===== config.mk =====
export PLATFORM = ihp-sg13g2
export DESIGN_NAME = reaction_round_ctrl
export DESIGN_NICKNAME = d
export VERILOG_FILES = /design/src/rtl/reaction_round_ctrl.sv
export SDC_FILE = /design/constraint.sdc
export NUM_CORES = 1
export LEC_CHECK = 0
export BUFFER_PORTS_ARGS = -buffer_cell sg13g2_buf_4
export CORE_ASPECT_RATIO = 1.2
export CORE_MARGIN = 18
export CORE_UTILIZATION = 52
export CTS_CLUSTER_DIAMETER = 100
export DETAILED_ROUTE_END_ITERATION = 8
export GPL_ROUTABILITY_DRIVEN = 0
export PLACE_DENSITY = 0.73
export SYNTH_ARGS = -nofsm -noshare
export SYNTH_HDL_FRONTEND = slang
export SYNTH_SLANG_ARGS = --single-unit

===== constraint.sdc =====
create_clock -name clk -period 1.4 [get_ports clk]
set_input_delay 0.14 -clock clk [delete_from_list [all_inputs] [get_ports clk]]
set_output_delay 0.14 -clock clk [all_outputs]
set_load 0.02 [all_outputs]

===== src/rtl/reaction_round_ctrl.sv =====
// rtl/reaction_round_ctrl.sv - reaction-game session sequencer: foreperiod, GO cue, timing, fouls, best time
module reaction_round_ctrl #(
    parameter int MIN_WAIT_MS = 1000,
    parameter int RAND_BITS   = 12,
    parameter int MAX_RT_MS   = 9999,
    parameter int ROUNDS      = 4
) (
    input  logic        clk,
    input  logic        rst,
    input  logic        tick_1ms,
    input  logic        btn_start,
    input  logic        btn_react,
    input  logic [13:0] rand_value,
    output logic [13:0] number,
    output logic [1:0]  mode,
    output logic [15:0] led,
    output logic        session_done
);

    localparam logic [13:0] MAX_RT    = 14'(MAX_RT_MS);
    localparam logic [13:0] MIN_WAIT  = 14'(MIN_WAIT_MS);
    localparam logic [13:0] RAND_MASK = 14'((1 << RAND_BITS) - 1);
    localparam logic [3:0]  ROUNDS_N  = 4'(ROUNDS);

    localparam logic [2:0] S_IDLE    = 3'd0;
    localparam logic [2:0] S_ARM     = 3'd1;
    localparam logic [2:0] S_GO      = 3'd2;
    localparam logic [2:0] S_RESULT  = 3'd3;
    localparam logic [2:0] S_FOUL    = 3'd4;
    localparam logic [2:0] S_TIMEOUT = 3'd5;
    localparam logic [2:0] S_DONE    = 3'd6;

    logic [2:0]  state;
    logic [13:0] wait_cnt;
    logic [13:0] rt;
    logic [13:0] best;
    logic [3:0]  rounds;
    logic        start_q;
    logic        react_q;
    logic        start_press;
    logic        react_press;
    logic [13:0] foreperiod;

    logic [13:0] number_next;
    logic [1:0]  mode_next;
    logic [15:0] led_next;

    assign start_press = btn_start & ~start_q;
    assign react_press = btn_react & ~react_q;
    assign foreperiod  = MIN_WAIT + (rand_value & RAND_MASK);

    // Button history; reset to 1 so a button held through reset release never looks like a fresh press
    always_ff @(posedge clk or negedge rst) begin
        if (!rst) begin
            start_q <= 1'b1;
            react_q <= 1'b1;
        end else begin
            start_q <= btn_start;
            react_q <= btn_react;
        end
    end

    // Session FSM with foreperiod countdown, reaction counter and best-time record
    always_ff @(posedge clk or negedge rst) begin
        if (!rst) begin
            state    <= S_IDLE;
            wait_cnt <= '0;
            rt       <= '0;
            best     <= MAX_RT;
            rounds   <= '0;
        end else begin
            case (state)
                S_IDLE: begin
                    if (start_press) begin
                        wait_cnt <= foreperiod;
                        rounds   <= '0;
                        state    <= S_ARM;
                    end
                end
                S_ARM: begin
                    // A press coinciding with the final tick is still a false start
                    if (react_press) begin
                        state <= S_FOUL;
                    end else if (tick_1ms) begin
                        // <=1 also covers a zero foreperiod: GO on the next tick
                        if (wait_cnt <= 14'd1) begin
                            rt    <= '0;
                            state <= S_GO;
                        end else begin
                            wait_cnt <= wait_cnt - 14'd1;
                        end
                    end
                end
                S_GO: begin
                    // The press wins over a simultaneous tick, so rt is captured un-incremented
                    if (react_press) begin
                        if (rt < best) begin
                            best <= rt;
                        end
                        rounds <= rounds + 4'd1;
                        state  <= S_RESULT;
                    end else if (tick_1ms) begin
                        if (rt >= MAX_RT - 14'd1) begin
                            rt    <= MAX_RT;
                            state <= S_TIMEOUT;
                        end else begin
                            rt <= rt + 14'd1;
                        end
                    end
                end
                S_RESULT: begin
                    if (start_press) begin
                        if (rounds == ROUNDS_N) begin
                            state <= S_DONE;
                        end else begin
                            wait_cnt <= foreperiod;
                            state    <= S_ARM;
                        end
                    end
                end
                S_FOUL, S_TIMEOUT: begin
                    if (start_press) begin
                        wait_cnt <= foreperiod;
                        state    <= S_ARM;
                    end
                end
                S_DONE: begin
                    if (start_press) begin
                        state <= S_IDLE;
                    end
                end
                default: state <= S_IDLE;
            endcase
        end
    end

    // Display and LED values derived from the current state
    always_comb begin
        number_next = number;
        mode_next   = 2'd0;
        led_next    = '0;
        case (state)
            S_IDLE, S_DONE: begin
                number_next = best;
                mode_next   = 2'd0;
            end
            S_ARM, S_GO: begin
                mode_next = 2'd1;
            end
            S_RESULT: begin
                number_next = rt;
                mode_next   = 2'd2;
            end
            S_FOUL, S_TIMEOUT: begin
                number_next = MAX_RT;
                mode_next   = 2'd3;
            end
            default: begin
                mode_next = 2'd0;
            end
        endcase
        for (int i = 0; i < 14; i++) begin
            if (i < ROUNDS) begin
                led_next[i] = (rounds > 4'(i));
            end
        end
        led_next[15] = (state == S_GO);
        led_next[14] = (state == S_FOUL) || (state == S_TIMEOUT);
    end

    // Output registers, one cycle behind the state they reflect
    always_ff @(posedge clk or negedge rst) begin
        if (!rst) begin
            number       <= MAX_RT;
            mode         <= 2'd0;
            led          <= '0;
            session_done <= 1'b0;
        end else begin
            number       <= number_next;
            mode         <= mode_next;
            led          <= led_next;
            session_done <= (state == S_DONE);
        end
    end

endmodule


=== Yosys cells after proc, flatten, opt, wreduce, memory -nomap -nowiden ===
Cells that the tools add are included.

* Register bits after elaboration: 74
* Bits of input ports: 19
* Logic and storage cells: 94

* Add/subtract/negate cells: 4
* Order comparisons: 7
* Equal/unequal tests: 23
* Mux-type cells: 30
* Bitwise logic cells: 4
* Reductions and logical operators: 15

{| class="wikitable"
|+ Operators by type and width
! cell !! count
|-
| two-way mux 14 bit || 12
|-
| case mux 14 bit (3 select lines) || 2
|-
| two-way mux 3 bit || 10
|-
| case mux 14 bit (2 select lines) || 1
|-
| != test 2 bit (second input constant) || 11
|-
| case mux 3 bit (5 select lines) || 1
|-
| adder 14 x 1 -> 14 bit (second input constant) || 1
|-
| >= comparator 14 bit (second input constant) || 1
|-
| <= comparator 14 x 1 -> 1 bit (second input constant) || 1
|-
| < comparator 14 bit || 1
|-
| AND reduction 7 bit || 2
|-
| subtractor 14 x 1 -> 14 bit (second input constant) || 1
|-
| adder 10 x 12 -> 13 bit (first input constant) || 1
|-
| == test 3 bit (second input constant) || 3
|-
| != test 3 bit (second input constant) || 3
|-
| > comparator 4 x 1 -> 1 bit (second input constant) || 2
|-
| > comparator 4 x 2 -> 1 bit (second input constant) || 2
|-
| two-way mux 4 bit || 2
|-
| case mux 4 bit (2 select lines) || 1
|-
| == test 3 x 2 -> 1 bit (second input constant) || 2
|-
| case mux 2 bit (3 select lines) || 1
|-
| AND reduction 3 bit || 2
|-
| AND reduction 6 bit || 1
|-
| nonzero test 3 bit || 2
|-
| 12 further kinds || 17
|}

=== Depth between registers and ports, before layout ===
Gate-level depths: netlist of the first run.

* Depth after elaboration: 5
* Gate-level depth with buffers: 10
* Mapped depth without buffers: 7

=== Least setup slack after synthesis of the first run ===
OpenSTA, ideal clock, no wires.

* Path type: flip-flop to flip-flop
* Start point: reg rt[3]
* End point: reg best[12]
* Arrival: 1.139 ns
* Required time: 1.278 ns
* Slack: 0.139 ns
* Stages on the path, launching flop included: 10
* Buffers on the path: 3
* Cells stage by stage: dfrbpq_1 -> buf_4 -> or2_1 -> nor2b_1 -> nor4_2 -> a21oi_1 -> a221oi_1 -> buf_2 -> buf_8 -> mux2_1

* Word-level cells in the longest chain between the ends: 2

{| class="wikitable"
|+ Ends and longest elaborated chain
! what !! line !! RTL
|-
| start: declaration || 35 || <nowiki>logic [13:0] rt;</nowiki>
|-
| start signal: assignment || 107 || <nowiki>rt <= rt + 14'd1;</nowiki>
|-
| < comparator 14 bit || 97 || <nowiki>if (rt < best) begin</nowiki>
|-
| AND reduction 3 bit (no line) || - ||
|-
| end signal: assignment || 98 || <nowiki>best <= rt;</nowiki>
|-
| end: declaration || 36 || <nowiki>logic [13:0] best;</nowiki>
|}

No other way between the ends.
A chain may end at the register's enable or synchronous reset.

=== Worst setup path after layout of the first run ===
* Start point: reg best[5]
* End point: reg best[11]

* Word-level cells in the longest chain between the ends: 2

{| class="wikitable"
|+ Ends and longest elaborated chain
! what !! line
|-
| < comparator 14 bit || 97
|-
| AND reduction 3 bit (no line) || -
|}

No other way between the ends.

==> results of run 1 <==
## worst max-delay path, stage by stage, from the launching register on
cell and delay (ps):
dfrbpq_2 200, nand2b_2 90, o21ai_1 70, nor4_2 160, a21oi_2 100, a221oi_1 180, buf_4 160, buf_1 80
mux2_1 160
## flip-flops by register name, indices dropped and copies added (netlist names)
register	cells
mode	2
wait_cnt	14
led	6
rt	14
state	3
rounds	4
session_done	1
best	14
react_q	1
start_q	1
number	14
## area by class of cell
| class | count | area, um2 |
|---|---|---|
| inverters | 48 | 281.2 |
| multi-input cells | 353 | 3745 |
| repair buffers | 117 | 1237 |
| clock inverters | 6 | 32.66 |
| clock buffers | 17 | 391.9 |
| tie cells | 10 | 72.58 |
| fillers | 792 | 5587 |
| flip-flops and latches | 74 | 3640 |
## worst max path at each step
stage / from / end / cells past startpoint
after floorplan: rt[3]$_DFFE_PN0P_ / best[12]$_DFFE_PN0P_ / 9
after global placement: state[1]$_DFFE_PN0P_ / state[2]$_DFFE_PN0P_ / 7
after detailed placement: state[1]$_DFFE_PN0P_ / state[2]$_DFFE_PN0P_ / 7
after CTS: rt[3]$_DFFE_PN0P_ / best[5]$_DFFE_PN0P_ / 8
after global routing: best[5]$_DFFE_PN0P_ / best[6]$_DFFE_PN0P_ / 8
final: best[5]$_DFFE_PN0P_ / best[11]$_DFFE_PN0P_ / 8
## cells by family after synthesis
family | share of synthesized area (%)
AO/OA/AOI/OAI | 17.16
AND/OR/NAND/NOR | 18.75
XOR/XNOR | 1.790
buffers and inverters | 9.220
other | 0.08951
multiplexers | 8.280
flip-flops | 44.71
## power groups by stage
stage          combinational (mW)  sequential [mW]  clock, mW
4_1_cts                      3.36             4.42       1.47
6_report                     3.44             4.44       1.44
3_5_place_dp                 3.33             4.45          0
2_1_floorplan                2.49             4.29          0
3_3_place_gp                 3.22             4.41          0
5_1_grt                      3.80             4.53       1.55
## routing by layer
layer   part of all wire [%]  vias up
Metal5                     0        -
Metal3                    39      112
Metal2                    56     1765
Metal1                     -     2034
Metal4                   5.0        0
## timing repair
item / in CTS / in global routing
setup buffers: 1 / 7
hold buffers: 3 / 1
endpoints found under the hold margin: 3 / 1
gates resized for setup: 0 / 18
endpoints found under the setup margin: 3 / 41
pin swaps: 1 / 9
## layout by cell type (no fill, tap or decap), types with 10 or more instances in the layout
master and instances:
o21ai_1 68, nor3_1 13, mux2_1 37, nand2_1 38
buf_8 16, buf_1 62, inv_1 51, nor2_1 32
dfrbpq_1 66, buf_4 42, tielo 10, nand3_1 16
a21oi_1 28, nand2b_1 12, a22oi_1 15, a21o_1 16
## stage by stage
step | TNS (ps) | util (%)
after floorplan | 0 | -
after global placement | 0 | 58.62
after detailed placement | -86.92 | 58.62
after CTS | 0 | 61.84
after global routing | -49.54 | 62.72
final | 0 | 62.72
==> flow_summary_export.csv, run 1 <==
group,metric,value,unit
routing,num_vias,3911,
routing,viasPerCell,6.258,
floorplanning,start_util,54.10,%
sta,skew,3.340,ps
power_and_ir_drop,total_leakage_power,403.4,nW
power_and_ir_drop,pwr-share-seq,47.6,%
routing,antenna_left,0,
placement,placed_area,0.008785,mm2
synth,synthTopCellsByArea,"dfrbpq_1, mux2_1, o21ai_1, nand2_1, a21oi_1",
hold_path,hold_depth,3,
routing,wirelength,15290,um
layout,stdcell_area,0.009400,mm2
clocking,cts-root-buf,"buf_4",
routing,drt_iter0_drc,275,
sta,max-slew-margin-rel,88.08,%
synth,synth-main-ff-cell,"dfrbpq_1",
sta,hold-worst-slack,21.49,ps
grt,track_usage,8.447,%
routing,wl_metal2,8499,um
floorplanning,num_rows,35,
run,cap_viol_max_count,0,
setup_path,cp-end-kind,"register",
floorplanning,core,0.01499,mm2
grt,grt.overflow.total,0,
layout,drive_above_1_share,15.68,%
synth,synth_top_cell_area_share,44.71,%
clocking,insertion_delay,330,ps
placement,dpl.hpwl,12090,um
synth,yosysUniqueCellTypes,38,
clocking,cts_buffers,17,
setup_path,cp.arrival,1530,ps
routing,drc_errors,0,
run_status,outcome,"complete, but fails checks",
floorplanning,dieArea,0.02592,mm2
power_and_ir_drop,swShare,31.32,%
hold_path,hold_path_class,"input port to register",
setup_path,cp.required,1610,ps
grt,grt_pass1_vias,3897,
synth,syn_area,0.008109,mm2
routing,wl_metal3,6020,um
hold_path,min_from,"rand_value[2]",
placement,dp_slack,-36.07,ps
synth,synth_common_cells,"dfrbpq_1, o21ai_1, inv_1, nand2_1, mux2_1",
floorplanning,die_h,172.8,um
grt,antenna_found_initial,0,
power_and_ir_drop,vdd_drop_max,14.94,mV
setup_path,crit_path_max_fanout,6,
power_and_ir_drop,powerDensity,991.1,mW/mm2
layout,final_cell_count_no_fill,625,
setup_path,rr_endpoint,"best[11]$_DFFE_PN0P_",
hold_path,hold_end,"wait_cnt[2]$_DFFE_PN0P_",
synth,synth_most_common_cell,"dfrbpq_1",
clocking,cts_tree,"done",
synth,synth_warnings,1,
placement,dp.cells,590,
grt,busiest_layer,"Metal2",
sta,tightest_slew,298.8,ps
setup_path,startpoint_type,"register",
grt,metal3_usage,11.82,%
placement,port_buffers,39,
grt,grt_max_degree,17,
floorplanning,ioPinCount,52,
grt,grt_pass1_wl,25010,um
sta,fin_crit_sh,94.43,%
clocking,clock_path_buffers,2,
sta,max_freq,0.7564,GHz
routing,detail_route.wl_per_cell,24.46,um
layout,syn2layout_area_growth,15.93,%
synth,syn_avg_cell_area,15.53,um2
setup_path,timing.rr.start,"best[5]$_DFFE_PN0P_",
setup_path,crit_type,"register to register",
synth,ys_seq_elements,74,
sta,setup_slack,77.95,ps
synth,synth_top_area_cell,"dfrbpq_1",
floorplanning,fp.dieW,150.0,um
clocking,cts-htree-levels,4,
run_status,violations,"fanout limit",
synth,seq_area_frac_synth,44.71,%
power_and_ir_drop,p_int,6.398,mW
routing,wl_metal4,767,um
floorplanning,taps,0,
power_and_ir_drop,combPwrFrac,36.9,%
sta,hold_violations,0,
grt,grt.metal2_usage,23.07,%
layout,fin_nets,640,
sta,finalCriticalPeriod,1322,ps
power_and_ir_drop,clkPwrFrac,15.5,%
clocking,clkSinkCount,74,
setup_path,r2r_cells,8,
clocking,path_clk_slew,30,ps
layout,diodes,0,
sta,slew_violations,0,
power_and_ir_drop,switchingPower,2.918,mW
grt,metal4_usage,0.2325,%
sta,drv_fanout,1,
setup_path,r2r_slack,80,ps
power_and_ir_drop,total_power,9.317,mW
routing,drtPass1Iterations,4,
synth,netlist_instances,522,
sta,final-setup-viol-count,0,
Note: power is estimated with default switching activity, not from simulation.
==> run 2: changes to the inputs <==
--- a/config.mk
+++ b/config.mk
@@ -13,6 +13,7 @@
 export DETAILED_ROUTE_END_ITERATION = 8
 export GPL_ROUTABILITY_DRIVEN = 0
 export PLACE_DENSITY = 0.73
+export SETUP_SLACK_MARGIN = 0.1
 export SYNTH_ARGS = -nofsm -noshare
 export SYNTH_HDL_FRONTEND = slang
 export SYNTH_SLANG_ARGS = --single-unit
==> run 2 against run 1 <==
  * Setup slack worse by 6.8 ps
  * Combinational power is 5% higher
  * Register-to-register slack hardly changed
  * Sequential share of layout area is 0.80 points lower
  * Final area is 2.3% higher
  * Sequential power hardly changed
  * Die area stayed put
  * Routed wire length is 2.0% higher
  * Flip-flop and latch count stayed put
  * Critical path depth stayed put
  * The run still ends with fanout limit unresolved
==> flow_summary_export.csv, run 2 (synthesized netlist as in run 1, its figures left out) <==
group,metric,value,unit
clocking,path_clk_slew,30,ps
setup_path,cp_slowest_cell,"dfrbpq_2",
placement,dp.cells,590,
floorplanning,fp.dieW,150.0,um
clocking,cts_tree,"done",
setup_path,timing.rr.start,"rt[3]$_DFFE_PN0P_",
floorplanning,core,0.01499,mm2
power_and_ir_drop,vdd_drop_max,14.20,mV
run_status,violations,"fanout limit",
placement,dpl.hpwl,12090,um
setup_path,rr_endpoint,"best[11]$_DFFE_PN0P_",
setup_path,crit_family,"simple AND/OR/NAND/NOR gates",
sta,skew,6.134,ps
routing,wl_metal4,795,um
run_status,outcome,"complete, but fails checks",
floorplanning,dieArea,0.02592,mm2
hold_path,hold_path_class,"input port to register",
setup_path,cp.required,1610,ps
power_and_ir_drop,powerDensity,987.2,mW/mm2
setup_path,crit_path_max_fanout,4,
routing,wl_metal2,8720,um
clocking,insertion_delay,330,ps
routing,wirelength,15600,um
sta,hold_violations,0,
routing,drt_iter0_drc,290,
sta,max-slew-margin-rel,88.32,%
layout,final_cell_count_no_fill,641,
sta,tightest_slew,292.9,ps
floorplanning,die_h,172.8,um
setup_path,worstSetupStartpoint,"rt[3]$_DFFE_PN0P_",
sta,rsz0062_at_grt,"yes",
floorplanning,num_rows,35,
floorplanning,taps,0,
clocking,clkSinkCount,74,
routing,highest_layer,"Metal5",
hold_path,hold_depth,3,
floorplanning,start_util,54.10,%
setup_path,crit_end,"best[11]$_DFFE_PN0P_",
placement,port_buffers,39,
grt,grt_max_degree,17,
setup_path,max_stage_delay,190,ps
routing,drtPass1Iterations,4,
setup_path,crit_type,"register to register",
grt,antenna_found_initial,0,
routing,num_vias,4012,
grt,track_usage,8.521,%
layout,fin_nets,656,
setup_path,r2r_slack,70,ps
floorplanning,ioPinCount,52,
grt,grt_pass1_wl,25210,um
routing,viasPerCell,6.259,
clocking,cts-htree-levels,4,
sta,finalCriticalPeriod,1329,ps
routing,detail_route.wl_per_cell,24.33,um
setup_path,cp-end-kind,"register",
clocking,clock_path_buffers,2,
layout,diodes,0,
setup_path,r2r_cells,8,
setup_path,startpoint_type,"register",
routing,antenna_left,0,
layout,final_common_cell,"o21ai_1",
hold_path,min_from,"rand_value[2]",
power_and_ir_drop,total_leakage_power,394.3,nW
sta,final-setup-viol-count,0,
setup_path,cp_cell_sequence,"or2_1, nor2b_1, nor4_2, a21oi_2, a221oi_1, buf_4, buf_1, mux2_1",
sta,max_freq,0.7525,GHz
layout,mostFrequentLayoutCells,"o21ai_1, buf_1, dfrbpq_1",
setup_path,cp.depth,8,
grt,grt_pass1_vias,3920,
sta,slew_violations,0,
layout,syn2layout_area_growth,18.55,%
sta,fin_crit_sh,94.92,%
layout,drive_above_1_share,18.56,%
routing,wl_metal3,6050,um
sta,drv_fanout,1,
sta,tns,0,ps
setup_path,cp.arrival,1540,ps
routing,drc_errors,0,
grt,grt.overflow.total,0,
clocking,cts_buffers,17,
clocking,cts-root-buf,"buf_4",
run,cap_viol_max_count,0,
setup_path,crit_buf_inv,2,
-- run 2: power breakdown --
part	internal (mW)	switching, mW
Sequential	3.98	0.469
Clock	0.873	0.566
Combinational	1.67	1.94
-- run 2: cell type report --
cell class              instances  area [um2]
tie cells                      10       72.58
repair buffers                133        1412
fillers                       777        5374
multi-input cells             353        3779
clock buffers                  17       391.9
flip-flops and latches         74        3645
inverters                      48       279.4
clock inverters                 6       32.66
-- run 2: how the worst min path moves through the flow --
stage / to / slack [ps]
4_1_cts: wait_cnt[1]$_DFFE_PN0P_ / 3
3_3_place_gp: wait_cnt[13]$_DFFE_PN0P_ / 260
5_1_grt: wait_cnt[0]$_DFFE_PN0P_ / 10
2_1_floorplan: react_q$_DFF_PN1_ / 190
6_report: wait_cnt[2]$_DFFE_PN0P_ / 20
3_5_place_dp: wait_cnt[13]$_DFFE_PN0P_ / 260
-- run 2: what timing repair did --
action,4_1_cts,5_1_grt
endpoints found under the setup margin,37,45
setup buffers,8,16
pin swaps,7,16
hold endpoints to repair,3,1
hold buffers,3,1
resized for setup,14,26
-- run 2: worst register-to-register path: stages, from the launching register on --
cell      delay (ps)
dfrbpq_2         190
or2_1            120
nor2b_1           90
nor4_2           140
a21oi_2          110
a221oi_1         150
buf_4            160
buf_1             90
mux2_1           160
-- run 2: per-stage QoR --
stage / total power [mW] / worst slack [ps] / hold WS, ps / util [%] / area [um2]
global placement: 7.631 / 37.98 / 258.5 / 58.62 / 8785
detailed placement: 7.786 / -36.07 / 261.8 / 58.62 / 8785
global route: 10.06 / -17.06 / 14.59 / 64.14 / 9613
finish: 9.490 / 71.18 / 24.65 / 64.14 / 9613
floorplan: 6.785 / 138.6 / 190.8 / - / 8174
CTS: 9.341 / 96.01 / 2.536 / 62.53 / 9371
-- run 2: per-layer routing --
layer | vias to the layer above | global-route usage (%)
Metal5 | - | 0
Metal4 | 3 | 0.2325
Metal3 | 122 | 11.75
Metal2 | 1820 | 23.50
Metal1 | 2067 | -
==> run 3: changes to the inputs <==
--- a/config.mk
+++ b/config.mk
@@ -12,7 +12,7 @@
 export CTS_CLUSTER_DIAMETER = 100
 export DETAILED_ROUTE_END_ITERATION = 8
 export GPL_ROUTABILITY_DRIVEN = 0
-export PLACE_DENSITY = 0.73
+export PLACE_DENSITY = 0.76
 export SETUP_SLACK_MARGIN = 0.1
 export SYNTH_ARGS = -nofsm -noshare
 export SYNTH_HDL_FRONTEND = slang
==> run 3 against run 2 <==
  * Global-route usage decreased by 0.27 points
  * The flow still finishes with violations (fanout limit)
  * First-iteration DRC count increased by 6.9%
  * Non-clock buffer count increased by 9
  * Sequential power about the same
  * Sequential share of layout area decreased by 0.36 points
  * Cell count increased by 1.4%
==> flow_summary_export.csv, run 3 (synthesized netlist as in run 1, its figures left out) <==
group,metric,value,unit
run_status,outcome,"complete, but fails checks",
run_status,violations,"fanout limit",
floorplanning,dieArea,0.02592,mm2
placement,port_buffers,39,
setup_path,cp_slowest_cell,"a221oi_1",
clocking,cts_buffers,17,
clocking,cts_tree,"done",
sta,fin_crit_sh,95.40,%
setup_path,rr_endpoint,"best[13]$_DFFE_PN1P_",
setup_path,crit_family,"compound AO/OA/AOI/OAI gates",
layout,fin_nets,665,
routing,num_vias,4086,
floorplanning,die_h,172.8,um
routing,drtPass1Iterations,4,
layout,diodes,0,
floorplanning,start_util,54.10,%
power_and_ir_drop,powerDensity,990.8,mW/mm2
clocking,clock_path_buffers,2,
layout,stdcell_area,0.009734,mm2
floorplanning,fp.dieW,150.0,um
clocking,path_clk_slew,30,ps
sta,tns,0,ps
sta,rsz0062_at_grt,"yes",
floorplanning,ioPinCount,52,
grt,track_usage,8.251,%
sta,max-slew-margin-rel,88.49,%
power_and_ir_drop,vdd_drop_max,10.67,mV
sta,max_freq,0.7487,GHz
clocking,cts-root-buf,"buf_4",
setup_path,r2r_slack,60,ps
run,cap_viol_max_count,0,
hold_path,hold_end,"wait_cnt[2]$_DFFE_PN0P_",
clocking,cts-htree-levels,4,
sta,tightest_slew,288.6,ps
hold_path,min_from,"rand_value[2]",
power_and_ir_drop,total_leakage_power,390.6,nW
power_and_ir_drop,swShare,31.25,%
floorplanning,num_rows,35,
setup_path,cp_cell_sequence,"inv_1, a221oi_1, o21ai_1, a21oi_2, buf_1, buf_1, buf_1, buf_1, mux2_1, nor2_2",
hold_path,hold_path_class,"input port to register",
routing,drc_errors,0,
setup_path,cp.arrival,1550,ps
routing,wirelength,15640,um
setup_path,startpoint_type,"register",
sta,hold-worst-slack,28.75,ps
setup_path,timing.rr.start,"best[9]$_DFFE_PN1P_",
sta,hold_violations,0,
setup_path,cp.required,1610,ps
setup_path,crit_type,"register to register",
layout,final_common_cell,"buf_1",
layout,mostFrequentLayoutCells,"buf_1, o21ai_1, dfrbpq_1",
routing,detail_route.wl_per_cell,24.06,um
layout,final.fill_count,756,
clocking,clkSinkCount,74,
floorplanning,core,0.01499,mm2
routing,antenna_left,0,
clocking,insertion_delay,330,ps
setup_path,cp-end-kind,"register",
sta,skew,8.314,ps
sta,drv_fanout,1,
power_and_ir_drop,pwr-share-seq,45.9,%
power_and_ir_drop,combPwrFrac,39.2,%
grt,grt_pass1_wl,24750,um
setup_path,max_stage_delay,220,ps
setup_path,crit_buf_inv,5,
grt,antenna_found_initial,0,
sta,final-setup-viol-count,0,
power_and_ir_drop,p_int,6.630,mW
power_and_ir_drop,switchingPower,3.014,mW
placement,placed_area,0.008871,mm2
setup_path,r2r_cells,10,
floorplanning,taps,0,
grt,grt_max_degree,17,
layout,syn2layout_area_growth,20.05,%
grt,grt.overflow.total,0,
sta,slew_violations,0,
placement,dpl.hpwl,11780,um
grt,grt_pass1_vias,3925,
hold_path,hold_depth,3,
sta,finalCriticalPeriod,1336,ps
setup_path,crit_path_max_fanout,3,
layout,drive_above_1_share,20.46,%
routing,viasPerCell,6.286,
routing,drt_iter0_drc,310,
setup_path,crit_top_cell,"buf_1",
power_and_ir_drop,clkPwrFrac,14.9,%
## run 3: changes by cell type in the layout (fill, tap and decap cells not counted), sizes merged
cell	delta
buf	+10
dlygate4sd3	-1
## run 3: through the flow
stage	utilization, %	worst slack (ps)	total power [mW]	cells
after global routing	64.95	-46.06	10.20	650
after global placement	59.19	72.73	7.698	597
after detailed placement	59.19	26.53	7.837	597
final	64.95	64.42	9.645	650
after CTS	62.92	87.44	9.380	632
after floorplan	-	138.6	6.785	531
## run 3: worst max path at each step
stage	start	to	slack, ps	cells after the start
after floorplan	rt[3]$_DFFE_PN0P_	best[12]$_DFFE_PN0P_	140	9
after global placement	best[5]$_DFFE_PN0P_	best[4]$_DFFE_PN0P_	70	8
after detailed placement	best[5]$_DFFE_PN0P_	best[3]$_DFFE_PN1P_	30	8
after CTS	rt[9]$_DFFE_PN0P_	best[13]$_DFFE_PN1P_	90	10
after global routing	best[5]$_DFFE_PN0P_	best[13]$_DFFE_PN1P_	-50	10
final	best[9]$_DFFE_PN1P_	best[13]$_DFFE_PN1P_	60	10
## run 3: layer usage
metal	wire [um]	vias up	global-route usage (%)
Metal2	8816	1822	22.69
Metal5	8	-	0
Metal4	855	3	0.2861
Metal3	5962	172	11.38
Metal1	-	2089	-
## run 3: worst min-delay path: stages
cell and delay (ps):
buf_4 60, a21oi_1 70, o21ai_1 60
## run 3: cell type report
type | count | area (um2) | area share, %
clock buffers | 17 | 391.9 | 4.026
tie cells | 10 | 72.58 | 0.7456
inverters | 48 | 281.2 | 2.889
repair buffers | 142 | 1486 | 15.27
multi-input cells | 353 | 3814 | 39.18
clock inverters | 6 | 32.66 | 0.3355
flip-flops and latches | 74 | 3656 | 37.56
## run 3: power by group through the flow
stage          combinational (mW)  clock (mW)  sequential (mW)
2_1_floorplan                2.49           0             4.29
3_3_place_gp                 3.31           0             4.39
3_5_place_dp                 3.41           0             4.43
4_1_cts                      3.52        1.46             4.41
5_1_grt                      4.16        1.54             4.50
6_report                     3.78        1.43             4.43
## run 3: what timing repair did
item,CTS,global route
setup endpoints to repair,17,50
hold endpoints to repair,3,0
setup buffers,9,18
resized for setup,8,45
pin swaps,10,30
hold buffers,3,0
